File: src/rtl/arb_req_conditioner.sv
// Per-channel request front end: 2-flop sync, debounce and request/grant/release FSM.
// Optional PEND timeout with DROP state enabled by `define ARB_REQ_COND_TIMEOUT_EN.
module arb_req_conditioner #(
  parameter int N        = 3,
  parameter int DEBOUNCE = 4,
  parameter int TIMEOUT  = 16
) (
  input  logic         wb_clk_i,
  input  logic         wb_rst_i,
  input  logic [N-1:0] req_async_i,
  input  logic [N-1:0] gnt_i,
  output logic [N-1:0] req_o,
  output logic [N-1:0] timeout_o
);

  localparam int CW = $clog2(DEBOUNCE + 1);
  localparam logic [CW-1:0] CNT_LAST = CW'(DEBOUNCE - 1);

  localparam logic [1:0] IDLE = 2'd0;
  localparam logic [1:0] PEND = 2'd1;
  localparam logic [1:0] GNT  = 2'd2;
  localparam logic [1:0] DROP = 2'd3;

  if (DEBOUNCE < 1 || TIMEOUT < 2) begin : g_param_check
    $error("arb_req_conditioner: DEBOUNCE must be >= 1 and TIMEOUT >= 2");
  end

  logic [N-1:0]  s1, s2, deb, deb_nxt, req_nxt;
  logic [CW-1:0] cnt     [N];
  logic [CW-1:0] cnt_nxt [N];
  logic [1:0]    state     [N];
  logic [1:0]    state_nxt [N];

`ifdef ARB_REQ_COND_TIMEOUT_EN
  localparam int TW = $clog2(TIMEOUT + 1);
  localparam logic [TW-1:0] WAIT_LAST = TW'(TIMEOUT - 1);
  logic [TW-1:0] wait_cnt [N];
  logic [TW-1:0] wait_nxt [N];
  logic [N-1:0]  tmo_set;
`endif

  // Debouncer: accept a new level only after DEBOUNCE consecutive differing samples
  always_comb begin
    for (int i = 0; i < N; i++) begin
      deb_nxt[i] = deb[i];
      cnt_nxt[i] = {CW{1'b0}};
      if (s2[i] != deb[i]) begin
        if (cnt[i] == CNT_LAST) begin
          deb_nxt[i] = s2[i];
        end else begin
          cnt_nxt[i] = cnt[i] + 1'b1;
        end
      end else begin
        cnt_nxt[i] = {CW{1'b0}};
      end
    end
  end

  // Channel FSM next state; req_o is decoded from the next state so it is registered
  always_comb begin
    for (int i = 0; i < N; i++) begin
      state_nxt[i] = state[i];
`ifdef ARB_REQ_COND_TIMEOUT_EN
      wait_nxt[i] = {TW{1'b0}};
      tmo_set[i]  = 1'b0;
`endif
      case (state[i])
        IDLE: begin
          if (deb[i]) state_nxt[i] = PEND;
          else        state_nxt[i] = IDLE;
        end
        PEND: begin
          // A grant outranks both timeout and withdrawal in the same cycle
          if (gnt_i[i]) begin
            state_nxt[i] = GNT;
`ifdef ARB_REQ_COND_TIMEOUT_EN
          end else if (wait_cnt[i] == WAIT_LAST) begin
            state_nxt[i] = DROP;
            tmo_set[i]   = 1'b1;
`endif
          end else if (!deb[i]) begin
            state_nxt[i] = IDLE;
          end else begin
            state_nxt[i] = PEND;
`ifdef ARB_REQ_COND_TIMEOUT_EN
            wait_nxt[i]  = wait_cnt[i] + 1'b1;
`endif
          end
        end
        GNT: begin
          if (!deb[i]) state_nxt[i] = IDLE;
          else         state_nxt[i] = GNT;
        end
        DROP: begin
          if (!deb[i]) state_nxt[i] = IDLE;
          else         state_nxt[i] = DROP;
        end
        default: state_nxt[i] = IDLE;
      endcase
      req_nxt[i] = (state_nxt[i] == PEND) || (state_nxt[i] == GNT);
    end
  end

  // Synchronizer, debouncer, FSM and request output registers
  always_ff @(posedge wb_clk_i) begin
    if (wb_rst_i) begin
      s1    <= {N{1'b0}};
      s2    <= {N{1'b0}};
      deb   <= {N{1'b0}};
      req_o <= {N{1'b0}};
      for (int i = 0; i < N; i++) begin
        cnt[i]   <= {CW{1'b0}};
        state[i] <= IDLE;
      end
    end else begin
      s1    <= req_async_i;
      s2    <= s1;
      deb   <= deb_nxt;
      req_o <= req_nxt;
      for (int i = 0; i < N; i++) begin
        cnt[i]   <= cnt_nxt[i];
        state[i] <= state_nxt[i];
      end
    end
  end

`ifdef ARB_REQ_COND_TIMEOUT_EN
  // PEND wait counters and sticky timeout flags
  always_ff @(posedge wb_clk_i) begin
    if (wb_rst_i) begin
      timeout_o <= {N{1'b0}};
      for (int i = 0; i < N; i++) wait_cnt[i] <= {TW{1'b0}};
    end else begin
      timeout_o <= timeout_o | tmo_set;
      for (int i = 0; i < N; i++) wait_cnt[i] <= wait_nxt[i];
    end
  end
`else
  assign timeout_o = {N{1'b0}};
`endif

endmodule

File: config.mk
export PLATFORM = ihp-sg13g2
export DESIGN_NAME = arb_req_conditioner
export DESIGN_NICKNAME = d
export VERILOG_FILES = /design/src/rtl/arb_req_conditioner.sv
export SDC_FILE = /design/constraint.sdc
export NUM_CORES = 1
export LEC_CHECK = 0
export BUFFER_PORTS_ARGS = -buffer_cell sg13g2_buf_4
export CAP_MARGIN = 10
export CORE_MARGIN = 25
export CORE_UTILIZATION = 55
export CTS_CLUSTER_SIZE = 5
export DETAILED_ROUTE_END_ITERATION = 7
export GPL_TIMING_DRIVEN = 0
export HOLD_SLACK_MARGIN = 0.06
export PLACE_DENSITY = 0.79
export SYNTH_ARGS = -nofsm -noshare
export SYNTH_HDL_FRONTEND = slang
export SYNTH_SLANG_ARGS = --single-unit
File: constraint.sdc
create_clock -name wb_clk_i -period 1 [get_ports wb_clk_i]
set_clock_uncertainty 0.1 [all_clocks]
set_input_delay 0.2 -clock wb_clk_i [delete_from_list [all_inputs] [get_ports wb_clk_i]]
set_output_delay 0.2 -clock wb_clk_i [all_outputs]
set_load 0.03 [all_outputs]
; Yosys cells after proc, flatten, opt, wreduce, memory -nomap -nowiden
; Memory sizes are Yosys's and may differ from the RTL's.
; Index checks and enable logic that the tools add are counted.
[word_totals]
output_inout_bits = 6
memories = 2
ff_bits = 12
mem_bits_rw = 15
elab_cells = 77
input_bits = 8
[classes]
eq_ne = 21
n_addsub = 3
reduce_logical = 9
muxes = 30
bitwise = 6
[mem_list]
columns = name, words, width, rd, rd_ports_with_merged_regs, write_ports, line
row1 = cnt, 3, 3, 3, 0, 3, 29  ; logic [CW-1:0] cnt [N];
row2 = state, 3, 2, 3, 0, 3, 31  ; logic [1:0] state [N];
[ops]
columns = cell, n
row1 = 3-bit 2-to-1 mux, 9
row2 = 2-bit 2-to-1 mux, 12
row3 = 2-bit one-hot mux with 4 select lines, 3
row4 = 2-bit equality test (second input constant), 9
row5 = 2-bit by 1-bit equality test with 1-bit output (second input constant), 6
row6 = 3-bit by 1-bit adder with 3-bit output (second input constant), 3
row7 = 3-bit by 2-bit equality test with 1-bit output (second input constant), 3
row8 = 2-bit zero test, 3
row9 = 1-bit 2-to-1 mux, 6
row10 = 1-bit bitwise OR, 6
row11 = 2-bit AND reduction, 3
row12 = 1-bit logical OR, 3
row13 = 1-bit inequality test, 3

; Depth between registers and ports, before layout
; Gate-level depths: netlist of run 1.
[depth]
word_depth = 5
ltp_mapped = 4
mapped_depth_nobuf = 2

; Worst setup path after synthesis of run 1
; Ideal clock, no wire load.
[synth_timing]
path_type = input -> register
startpoint = input wb_rst_i
endpoint = register req_o[2]
n_path_buf = 2
arrival_ns = 0.473
path_stages = 4
t_required_ns = 0.780
setup_ns = 0.120
setup_slack_ns = 0.307
cell_sequence = buf_16 buf_16 a21oi_2 nor2b_2
[synth_rtl]
columns = item, line
row1 = start: declaration, 9  ; input logic wb_rst_i,
row2 = end signal: assignment, 110  ; req_o <= {N{1'b0}};
row3 = end signal: assignment, 119  ; req_o <= req_nxt;
row4 = end: declaration, 12  ; output logic [N-1:0] req_o,

==> reports/summary.log, run 1 <==
[cts] post-cts hold buffer count 3
[timing] unrepaired setup endpoints after global routing no
[power] Max rail drop VDD 5.234 mV
[yosys] share of Yosys cell area claimed by the top area cell type 0.6075
[routing] wire length on Metal3 1.088 mm
[placed_design] weighted congestion at the end of routability-driven global placement 0.4804
[cts] CTS sink cnt 27
[timing] Worst Tran Pin Value 0.2340 ns
[outcome] run status completed
[worst_setup_path] setup slack on the worst flop-to-flop path 0.24 ns
[layout] final core utilization 0.6976
[worst_setup_path] critical path capture point req_o[1]$_SDFF_PP0_
[routing] routed length on Metal4 23 um
[routing] count of routing violations after the opening detailed-route iteration 16
[routing] first-pass detailed-route iteration total 4
[worst_setup_path] data arrival at the endpoint of the critical path 0.96 ns
[yosys] gate count of the mapped netlist 98
[cts] Clock Pin Slew Worst Setup and Hold Paths 0.08 ns
[timing] Final Worst Setup Slack 0.02965 ns
[placed_design] worst setup slack after placement -0.1959 ns
[timing] FMAX 1031 MHz
[global_route] Tot GR Track Use 0.03246
[cts] number of buffers inserted by post-CTS setup repair 0
[worst_setup_path] Worst Path Class, Setup in -> reg
[floorplan] area of the core region 3774 um^2
[routing] average via count per standard cell 4.803
[layout] Final #Nets 156
[routing] Metal2 Wirelength 1.560 mm
[yosys] number of flip-flops and latches in the synthesized netlist 27
[timing] Max Transition Viols Final 0
[routing] DRC violation count after routing 0
[yosys] combined area of all synthesized cells 2177 um^2
[cts] buffer levels on the longest clock path 2
[timing] Hold WS 0.08460 ns
[floorplan] initial standard-cell utilization of the core 0.5769
[floorplan] die width 112.9 um
[cts] clock buffer count from CTS 5
[yosys] Unique masters post-synth 20
[global_route] global-route wire length before repair 4.442 mm
[timing] final critical-path share of the clock period 0.9703
[timing] final number of setup-violating endpoints 0
[yosys] count of synthesis-stage warnings from yosys 3
[yosys] most used standard cells in the synthesized netlist 27 x dfrbpq_1, 13 x nor2b_1, 7 x a21oi_1
[routing] routed wirelength normalized by instance count 18.18 um
[timing] number of max-fanout violations in the final report 0
[placed_design] placed wire-length estimate 2.103 mm
[worst_setup_path] worst reg-to-reg path cell count 2
[worst_setup_path] Worst Setup SP wb_rst_i
[power] leakage power summed over all cells 86.81 nW
[placed_design] number of buffer cells added on primary ports 9
[power] Power per Cell Area 708.4 nW/um^2
[cts] clock tree from TritonCTS built
[cts] CTS HTree Levels 2
[floorplan] # IOs 14
[floorplan] area of the die 12750 um^2
[yosys] cell types occupying the most area after synthesis dfrbpq_1 61%, nor2b_1 5.4%, buf_16 4.2%, xnor2_1 4.0%, nand3b_1 3.5%
[global_route] largest net degree at the start of global routing 9
[global_route] via count of the first global-routing pass 729
[worst_setup_path] critical path launch point type input port
[layout] fraction of final layout cells with drive strength greater than 1 0.1633
[yosys] sequential element share of the synthesized area 0.6075
[cts] cell chosen for the clock root buf_2
[worst_setup_path] startpoint of the worst-slack reg-to-reg timing path deb[2]$_SDFFE_PP0P_
[worst_setup_path] Critical Path RT 0.99 ns
[layout] total non-filler cell area in the finished layout 2633 um^2
[yosys] post-synthesis average cell area 22.22 um^2
[worst_setup_path] critical register-to-register path endpoint cnt[0][7]$_SDFF_PP0_
[min_path] Hold WC Path Type in -> reg
[floorplan] height of the chip 112.9 um
[timing] final hold violation count 0
[layout] number of antenna diodes 0
[worst_setup_path] type of destination of the critical path flip-flop
[floorplan] number of tap cells added at floorplan 0
[global_route] antenna violations before repair 0
[timing] final worst path period need 0.9703 ns
[floorplan] # rows 16
[yosys] most common cell in the netlist dfrbpq_1
[timing] worst slew slack as a fraction of its limit 0.9067
[cts] Gates resized, CTS repair 0
[layout] synthesis-to-layout area growth 20.92%
[routing] routed wire length 2.672 mm
[timing] setup TNS after final layout 0 ns
[yosys] dominant register cell in the synthesized netlist dfrbpq_1
[run] count of maximum capacitance violations 0
[global_route] overflow left after global routing 0
[placed_design] placed cell area 2533 um^2
[routing] post-route antenna net violation count 0
[yosys] cell type with the highest aggregate area in the netlist dfrbpq_1
[routing] via total after detailed routing 706
[worst_setup_path] Max FO, Critical Path 8
[cts] clock latency on the worst-skew pair 0.20 ns
-- report_power, final --
group          internal, mW  switching (mW)
combinational        0.0533          0.0430
sequential             1.46         0.00424
clock                 0.104           0.201
-- cells in the final DEF (no fill, tap or decap), types with 4 or more instances in the layout --
| cell type | synthesis | layout |
|---|---|---|
| tiehi | 1 | 27 |
| nand3b_1 | 6 | 6 |
| xnor2_1 | 6 | 6 |
| buf_4 | 0 | 9 |
| dfrbpq_1 | 27 | 27 |
| inv_1 | 3 | 4 |
| a21oi_1 | 7 | 7 |
| buf_2 | 0 | 5 |
| buf_1 | 3 | 6 |
| nor3_1 | 6 | 6 |
| nor2b_1 | 13 | 13 |
-- through the flow --
step | power [mW] | std cells
after detailed placement | 1.580 | 138
after global routing | 1.925 | 147
after global placement | 1.576 | 135
after CTS | 1.877 | 147
final | 1.865 | 147
after floorplan | 1.557 | 126
-- layout make-up --
| type | instances | area, um^2 |
|---|---|---|
| clock inverter | 1 | 5.443 |
| inverter | 3 | 16.33 |
| buffer | 6 | 136.1 |
| clock buffer | 5 | 45.36 |
| multi-input combinational | 60 | 687.7 |
| sequential | 27 | 1323 |
| timing repair buffer | 15 | 201.4 |
| fill | 167 | 1141 |
| tie | 30 | 217.7 |
-- per-layer routing --
metal   GRT usage  part of all wire  vias to the layer above
Metal5          0                 0                        -
Metal4          0            0.0086                        0
Metal3    0.04889              0.41                        4
Metal2    0.08532              0.58                      286
Metal1          -                 -                      416
-- worst min path at each step --
stage                          start                endpoint  cells after the start  slack (ns)
floorplan           s1[0]$_SDFF_PP0_        s2[0]$_SDFF_PP0_                      1        0.14
global placement    s1[2]$_SDFF_PP0_        s2[2]$_SDFF_PP0_                      1        0.15
detailed placement  s1[1]$_SDFF_PP0_        s2[1]$_SDFF_PP0_                      1        0.15
CTS                         gnt_i[0]     req_o[0]$_SDFF_PP0_                      3        0.08
global route                gnt_i[2]  state[0][5]$_SDFF_PP0_                      3        0.07
finish                      gnt_i[0]     req_o[0]$_SDFF_PP0_                      3        0.08
-- kinds of logic after synthesis --
family          synth area share
compound gates           0.04250
xor+xnor                 0.04000
buf+inv                  0.07000
flops                     0.6075
mux                      0.02500
other cells             0.006667
simple gates              0.2083
-- state kept, by name, summed over array words and instances, names as in the netlist --
register  cells
s2            3
req_o         3
s1            3
state         6
deb           3
cnt           9
-- worst max-delay path: stages --
cell and delay, ns:
buf_16 0.05, buf_1 0.21, buf_16 0.13, buf_1 0.21
a21oi_2 0.06, nor2b_2 0.09
Note: power is estimated with default switching activity, not from simulation.
==> inputs of run 2 (changes only) <==
--- a/config.mk
+++ b/config.mk
@@ -6,14 +6,13 @@
 export NUM_CORES = 1
 export LEC_CHECK = 0
 export BUFFER_PORTS_ARGS = -buffer_cell sg13g2_buf_4
-export CAP_MARGIN = 10
 export CORE_MARGIN = 25
 export CORE_UTILIZATION = 55
 export CTS_CLUSTER_SIZE = 5
 export DETAILED_ROUTE_END_ITERATION = 7
 export GPL_TIMING_DRIVEN = 0
 export HOLD_SLACK_MARGIN = 0.06
-export PLACE_DENSITY = 0.79
+export PLACE_DENSITY_LB_ADDON = 0.25
 export SYNTH_ARGS = -nofsm -noshare
 export SYNTH_HDL_FRONTEND = slang
 export SYNTH_SLANG_ARGS = --single-unit
==> reports/summary.log, run 2 (synthesis results as in run 1) <==
[worst_setup_path] Max FO, Critical Path 8 [unchanged]
[timing] Max Transition Viols Final 0 [unchanged]
[run] count of maximum capacitance violations 0 [unchanged]
[timing] final number of setup-violating endpoints 0 [unchanged]
[cts] buffer levels on the longest clock path 2 [unchanged]
[power] Max rail drop VDD 5.799 mV [+11%]
[floorplan] die width 112.9 um [unchanged]
[power] leakage power summed over all cells 85.70 nW [-1.3%]
[cts] cell chosen for the clock root buf_2
[min_path] Hold WC Path Type in -> reg
[placed_design] weighted congestion at the end of routability-driven global placement 0.4853 [+1.0%]
[placed_design] worst setup slack after placement -0.2055 ns [-0.009615 ns]
[cts] CTS sink cnt 27 [unchanged]
[timing] final worst path period need 0.8987 ns [-0.07164 ns]
[floorplan] area of the core region 3774 um^2 [unchanged]
[outcome] run status completed
[global_route] overflow left after global routing 0 [unchanged]
[timing] number of max-fanout violations in the final report 0 [unchanged]
[worst_setup_path] type of destination of the critical path flip-flop
[layout] number of antenna diodes 0 [unchanged]
[floorplan] # rows 16 [unchanged]
[power] Power per Cell Area 706.8 nW/um^2 [-0.23%]
[timing] final critical-path share of the clock period 0.8987 [-0.07164]
[global_route] global-route wire length before repair 4.809 mm [+8.3%]
[placed_design] placed wire-length estimate 2.218 mm [+5.4%]
[cts] clock latency on the worst-skew pair 0.21 ns [about the same]
[worst_setup_path] critical path launch point type input port
[global_route] largest net degree at the start of global routing 9 [unchanged]
[layout] fraction of final layout cells with drive strength greater than 1 0.1689 [+0.005654]
[global_route] antenna violations before repair 0 [unchanged]
[layout] total non-filler cell area in the finished layout 2651 um^2 [+0.69%]
[layout] largest register by flop count cnt
[power] Total Power Consumption 1.874 mW [+0.46%]
[timing] setup TNS after final layout 0 ns [unchanged]
[worst_setup_path] Worst Path Class, Setup in -> reg
[timing] unrepaired setup endpoints after global routing no
[routing] average via count per standard cell 4.865 [+1.3%]
[timing] Final Worst Setup Slack 0.1013 ns [+0.07164 ns]
[global_route] Tot GR Track Use 0.03599 [+0.003525]
[floorplan] area of the die 12750 um^2 [unchanged]
[floorplan] initial standard-cell utilization of the core 0.5769 [unchanged]
[cts] number of buffers inserted by post-CTS setup repair 0 [unchanged]
[layout] non-filler cells, final 148 [+0.68%]
[placed_design] placed cell area 2533 um^2 [unchanged]
[routing] routed length on Metal4 57 um [+150%]
[timing] Worst Tran Pin Value 0.2389 ns [+0.004863 ns]
[placed_design] number of buffer cells added on primary ports 9 [unchanged]
[placed_design] Placed Cells 138 [unchanged]
[routing] routed wire length 2.871 mm [+7.4%]
[layout] largest registers in the final layout cnt: 9 flops, state: 6 flops
[floorplan] height of the chip 112.9 um [unchanged]
[timing] final hold violation count 0 [unchanged]
[routing] post-route antenna net violation count 0 [unchanged]
[routing] DRC violation count after routing 0 [unchanged]
[timing] FMAX 1113 MHz [+8.0%]
[routing] routed wirelength normalized by instance count 19.40 um [+6.7%]
[cts] clock tree from TritonCTS built
[global_route] via count of the first global-routing pass 840 [+15%]
[worst_setup_path] Critical Path RT 0.98 ns [about the same]
[layout] final core utilization 0.7024 [+0.004808]
[layout] synthesis-to-layout area growth 21.75%
[floorplan] number of tap cells added at floorplan 0 [unchanged]
[layout] Final #Nets 157 [+0.64%]
[timing] Hold WS 0.08194 ns [-0.002656 ns]
[layout] number of flip-flops under the largest register name 9 [unchanged]
[cts] clock buffer count from CTS 5 [unchanged]
[cts] CTS HTree Levels 2 [unchanged]
[layout] highest-count cells in the layout ignoring fill and taps 27 x dfrbpq_1, 27 x tiehi, 13 x nor2b_1
[routing] Metal2 Wirelength 1.596 mm [+2.3%]
[timing] worst slew slack as a fraction of its limit 0.9047 [-0.001939]
[routing] count of routing violations after the opening detailed-route iteration 28 [+12]
[routing] first-pass detailed-route iteration total 3 [-1]
[cts] Clock Pin Slew Worst Setup and Hold Paths 0.07 ns [about the same]
[floorplan] # IOs 14 [unchanged]
[routing] via total after detailed routing 720 [+2.0%]
[worst_setup_path] data arrival at the endpoint of the critical path 0.88 ns [-0.08 ns]
[routing] wire length on Metal3 1.216 mm [+12%]
[run 2: worst paths after layout]
| check | startpoint | endpoint | slack [ns] | depth (start not counted) |
|---|---|---|---|---|
| hold reg to reg | s1[1]$_SDFF_PP0_ | s2[1]$_SDFF_PP0_ | 0.17 | 1 |
| setup / recovery | wb_rst_i | req_o[1]$_SDFF_PP0_ | 0.10 | 6 |
| hold / removal | gnt_i[0] | req_o[0]$_SDFF_PP0_ | 0.08 | 3 |
| setup reg to reg | cnt[0][3]$_SDFF_PP0_ | deb[1]$_SDFFE_PP0P_ | 0.25 | 2 |
[run 2: layout make-up]
class	count	area [um^2]
multi-input cells	60	687.7
inverters	3	16.33
plain buffers	6	136.1
repair buffers	16	219.5
flip-flops and latches	27	1323
fillers	175	1123
tie cells	30	217.7
clock buffers	5	45.36
clock inverters	1	5.443
[run 2: worst max-delay path: stages]
cell	delay (ns)
buf_16	0.06
buf_2	0.13
buf_16	0.10
buf_1	0.18
a21oi_2	0.09
nor2b_2	0.12
[run 2: report_power, final]
part / internal, mW / switching [mW] / total (mW)
sequential: 1.46 / 0.00437 / 1.46
combinational: 0.0556 / 0.0434 / 0.0990
clock: 0.104 / 0.207 / 0.311
[run 2: per-layer routing]
layer | share of wire | global-route usage | vias to the layer above
Metal5 | 0 | 0 | -
Metal1 | - | - | 414
Metal2 | 0.56 | 0.09060 | 300
Metal4 | 0.020 | 0.003020 | 0
Metal3 | 0.42 | 0.05493 | 6
[run 2: timing repair]
action                                 4_1_cts  5_1_grt
endpoints found under the hold margin        3        1
setup endpoints to repair                    0        3
hold buffers                                 3        1
gates resized for setup                      0        1
==> inputs of run 3 (changes only) <==
==> constraint.sdc (replaced) <==
create_clock -name wb_clk_i -period 1.14 [get_ports wb_clk_i]
set_clock_uncertainty 0.1 [all_clocks]
set_input_delay 0.228 -clock wb_clk_i [delete_from_list [all_inputs] [get_ports wb_clk_i]]
set_output_delay 0.228 -clock wb_clk_i [all_outputs]
set_load 0.03 [all_outputs]
==> reports/summary.log, run 3 (synthesis results as in run 1) <==
[timing] unrepaired setup endpoints after global routing no
[cts] number of buffers inserted by post-CTS setup repair 0 [unchanged]
[timing] final hold violation count 0 [unchanged]
[layout] Final #Nets 156 [-0.64%]
[timing] FMAX 997.0 MHz
[routing] count of routing violations after the opening detailed-route iteration 27 [-3.6%]
[layout] number of antenna diodes 0 [unchanged]
[floorplan] height of the chip 112.9 um [unchanged]
[routing] routed wirelength normalized by instance count 19.48 um [+0.43%]
[outcome] run status completed
[worst_setup_path] Worst Path Class, Setup in -> reg
[placed_design] placed wire-length estimate 2.218 mm [unchanged]
[power] Max rail drop VDD 5.319 mV [-8.3%]
[cts] CTS HTree Levels 2 [unchanged]
[routing] DRC violation count after routing 0 [unchanged]
[timing] worst slew slack as a fraction of its limit 0.9043 [about the same]
[timing] final critical-path share of the clock period 0.8798
[global_route] via count of the first global-routing pass 840 [unchanged]
[timing] final worst path period need 1.003 ns
[worst_setup_path] worst reg-to-reg path cell count 2 [unchanged]
[cts] clock buffer count from CTS 5 [unchanged]
[min_path] Hold WC Path Type in -> reg
[global_route] global-route wire length before repair 4.809 mm [unchanged]
[worst_setup_path] Crit path largest cell delay 0.18 ns [about the same]
[layout] synthesis-to-layout area growth 20.92%
[timing] final number of setup-violating endpoints 0 [unchanged]
[timing] Final Worst Setup Slack 0.1370 ns [+0.03568 ns]
[global_route] largest net degree at the start of global routing 9 [unchanged]
[worst_setup_path] Max FO, Critical Path 8 [unchanged]
[worst_setup_path] type of destination of the critical path flip-flop
[cts] CTS sink cnt 27 [unchanged]
[power] leakage power summed over all cells 86.02 nW [+0.37%]
[routing] routed length on Metal4 83 um [+46%]
[global_route] antenna violations before repair 0 [unchanged]
[floorplan] area of the core region 3774 um^2 [unchanged]
[floorplan] number of tap cells added at floorplan 0 [unchanged]
[timing] setup TNS after final layout 0 ns [unchanged]
[placed_design] worst setup slack after placement -0.09355 ns [+0.1120 ns]
[routing] routed wire length 2.864 mm [-0.24%]
[worst_setup_path] number of gates on the worst path with buffers counted 6 [unchanged]
[routing] average via count per standard cell 4.830 [-0.72%]
[layout] fill cell total of the finished layout 178 [+1.7%]
[cts] cell chosen for the clock root buf_2
[worst_setup_path] critical path launch point type input port
[layout] register area 1323 um^2 [unchanged]
[cts] buffer levels on the longest clock path 2 [unchanged]
[worst_setup_path] Critical Path RT 1.12 ns [+0.14 ns]
[global_route] Tot GR Track Use 0.03599 [unchanged]
[worst_setup_path] Largest delay share family, worst path buffers and inverters
[layout] fraction of final layout cells with drive strength greater than 1 0.1633 [-0.005654]
[cts] Gates resized, CTS repair 0 [unchanged]
[cts] Clock Pin Slew Worst Setup and Hold Paths 0.07 ns [about the same]
[worst_setup_path] Critical-path top delay cell buf_1
[worst_setup_path] critical path, cell by cell buf_16 > buf_1 > buf_16 > buf_1 > a21oi_2 > nor2b_2
[timing] number of max-fanout violations in the final report 0 [unchanged]
[routing] first-pass detailed-route iteration total 2 [-1]
[timing] Worst Tran Pin Value 0.2399 ns [+0.001049 ns]
[floorplan] # IOs 14 [unchanged]
[floorplan] die width 112.9 um [unchanged]
[power] Power per Cell Area 623.6 nW/um^2 [-12%]
[routing] via total after detailed routing 710 [-1.4%]
[worst_setup_path] buffer and inverter count on the worst path 4 [unchanged]
[cts] clock tree from TritonCTS built
[routing] wire length on Metal3 1.167 mm [-4.0%]
[run] count of maximum capacitance violations 0 [unchanged]
[worst_setup_path] data arrival at the endpoint of the critical path 0.99 ns [+0.11 ns]
[layout] largest registers in the final layout cnt: 9 flops, state: 6 flops
[placed_design] number of buffer cells added on primary ports 9 [unchanged]
[layout] highest-count cells in the layout ignoring fill and taps 27 x dfrbpq_1, 27 x tiehi, 13 x nor2b_1
[layout] multi-input combinational cell area 687.7 um^2 [unchanged]
[placed_design] weighted congestion at the end of routability-driven global placement 0.4853 [unchanged]
[floorplan] # rows 16 [unchanged]
[global_route] overflow left after global routing 0 [unchanged]
[timing] Max Transition Viols Final 0 [unchanged]
[floorplan] initial standard-cell utilization of the core 0.5769 [unchanged]
[min_path] number of cells on the worst hold path 3 [unchanged]
[layout] number of flip-flops under the largest register name 9 [unchanged]
[layout] largest register by flop count cnt
[routing] post-route antenna net violation count 0 [unchanged]
[floorplan] area of the die 12750 um^2 [unchanged]
[routing] Metal2 Wirelength 1.613 mm [+1.1%]
[cts] clock latency on the worst-skew pair 0.21 ns [about the same]
[run 3: changes by cell type in the layout (fill, tap and decap cells not counted), sizes merged]
| cell | change |
|---|---|
| dlygate4sd3 | -1 |
[run 3: timing repair]
action | CTS | global route
setup endpoints to repair | 0 | 0
endpoints found under the hold margin | 3 | 0
hold buffers | 3 | 0
[run 3: power breakdown]
part	internal (mW)	total [mW]	switching, mW
Sequential	1.28	1.28	0.00382
Clock	0.0909	0.273	0.182
Combinational	0.0468	0.0846	0.0378
Total	1.42	1.64	0.224
[run 3: final cells by class]
class                      count  share of cell area
buffer                         6             0.05169
clock buffer                   5             0.01723
clock inverter                 1            0.002068
inverter                       3            0.006203
multi-input combinational     60              0.2612
sequential                    27              0.5024
tie                           30             0.08270
timing repair buffer          15             0.07650
[run 3: path summary, 6_finish.rpt]
kind                                           start                     end  slack, ns
worst min register to register      s1[1]$_SDFF_PP0_        s2[1]$_SDFF_PP0_       0.17
worst max register to register  cnt[0][3]$_SDFF_PP0_     deb[1]$_SDFFE_PP0P_       0.39
worst max-delay path                        wb_rst_i     req_o[1]$_SDFF_PP0_       0.14
worst min-delay path                        wb_rst_i  state[0][4]$_SDFF_PP0_       0.10
[run 3: tightest hold or removal path, stage by stage]
cell	delay (ns)
buf_16	0.05
nor2b_1	0.04
and3_1	0.07
[run 3: per-stage QoR]
step	area, um^2	hold WS, ns	instances	total power [mW]	utilization
2_1_floorplan	2380	0.1449	126	1.366	-
3_3_place_gp	2511	0.1476	135	1.383	0.6654
3_5_place_dp	2533	0.1513	138	1.387	0.6712
4_1_cts	2633	0.09647	147	1.651	0.6976
5_1_grt	2633	0.08600	147	1.691	0.6976
6_report	2633	0.1036	147	1.642	0.6976
[run 3: routing by layer]
layer   track usage  part of all wire
Metal5            0                 0
Metal4     0.003020             0.029
Metal3      0.05493              0.41
Metal2      0.09060              0.56
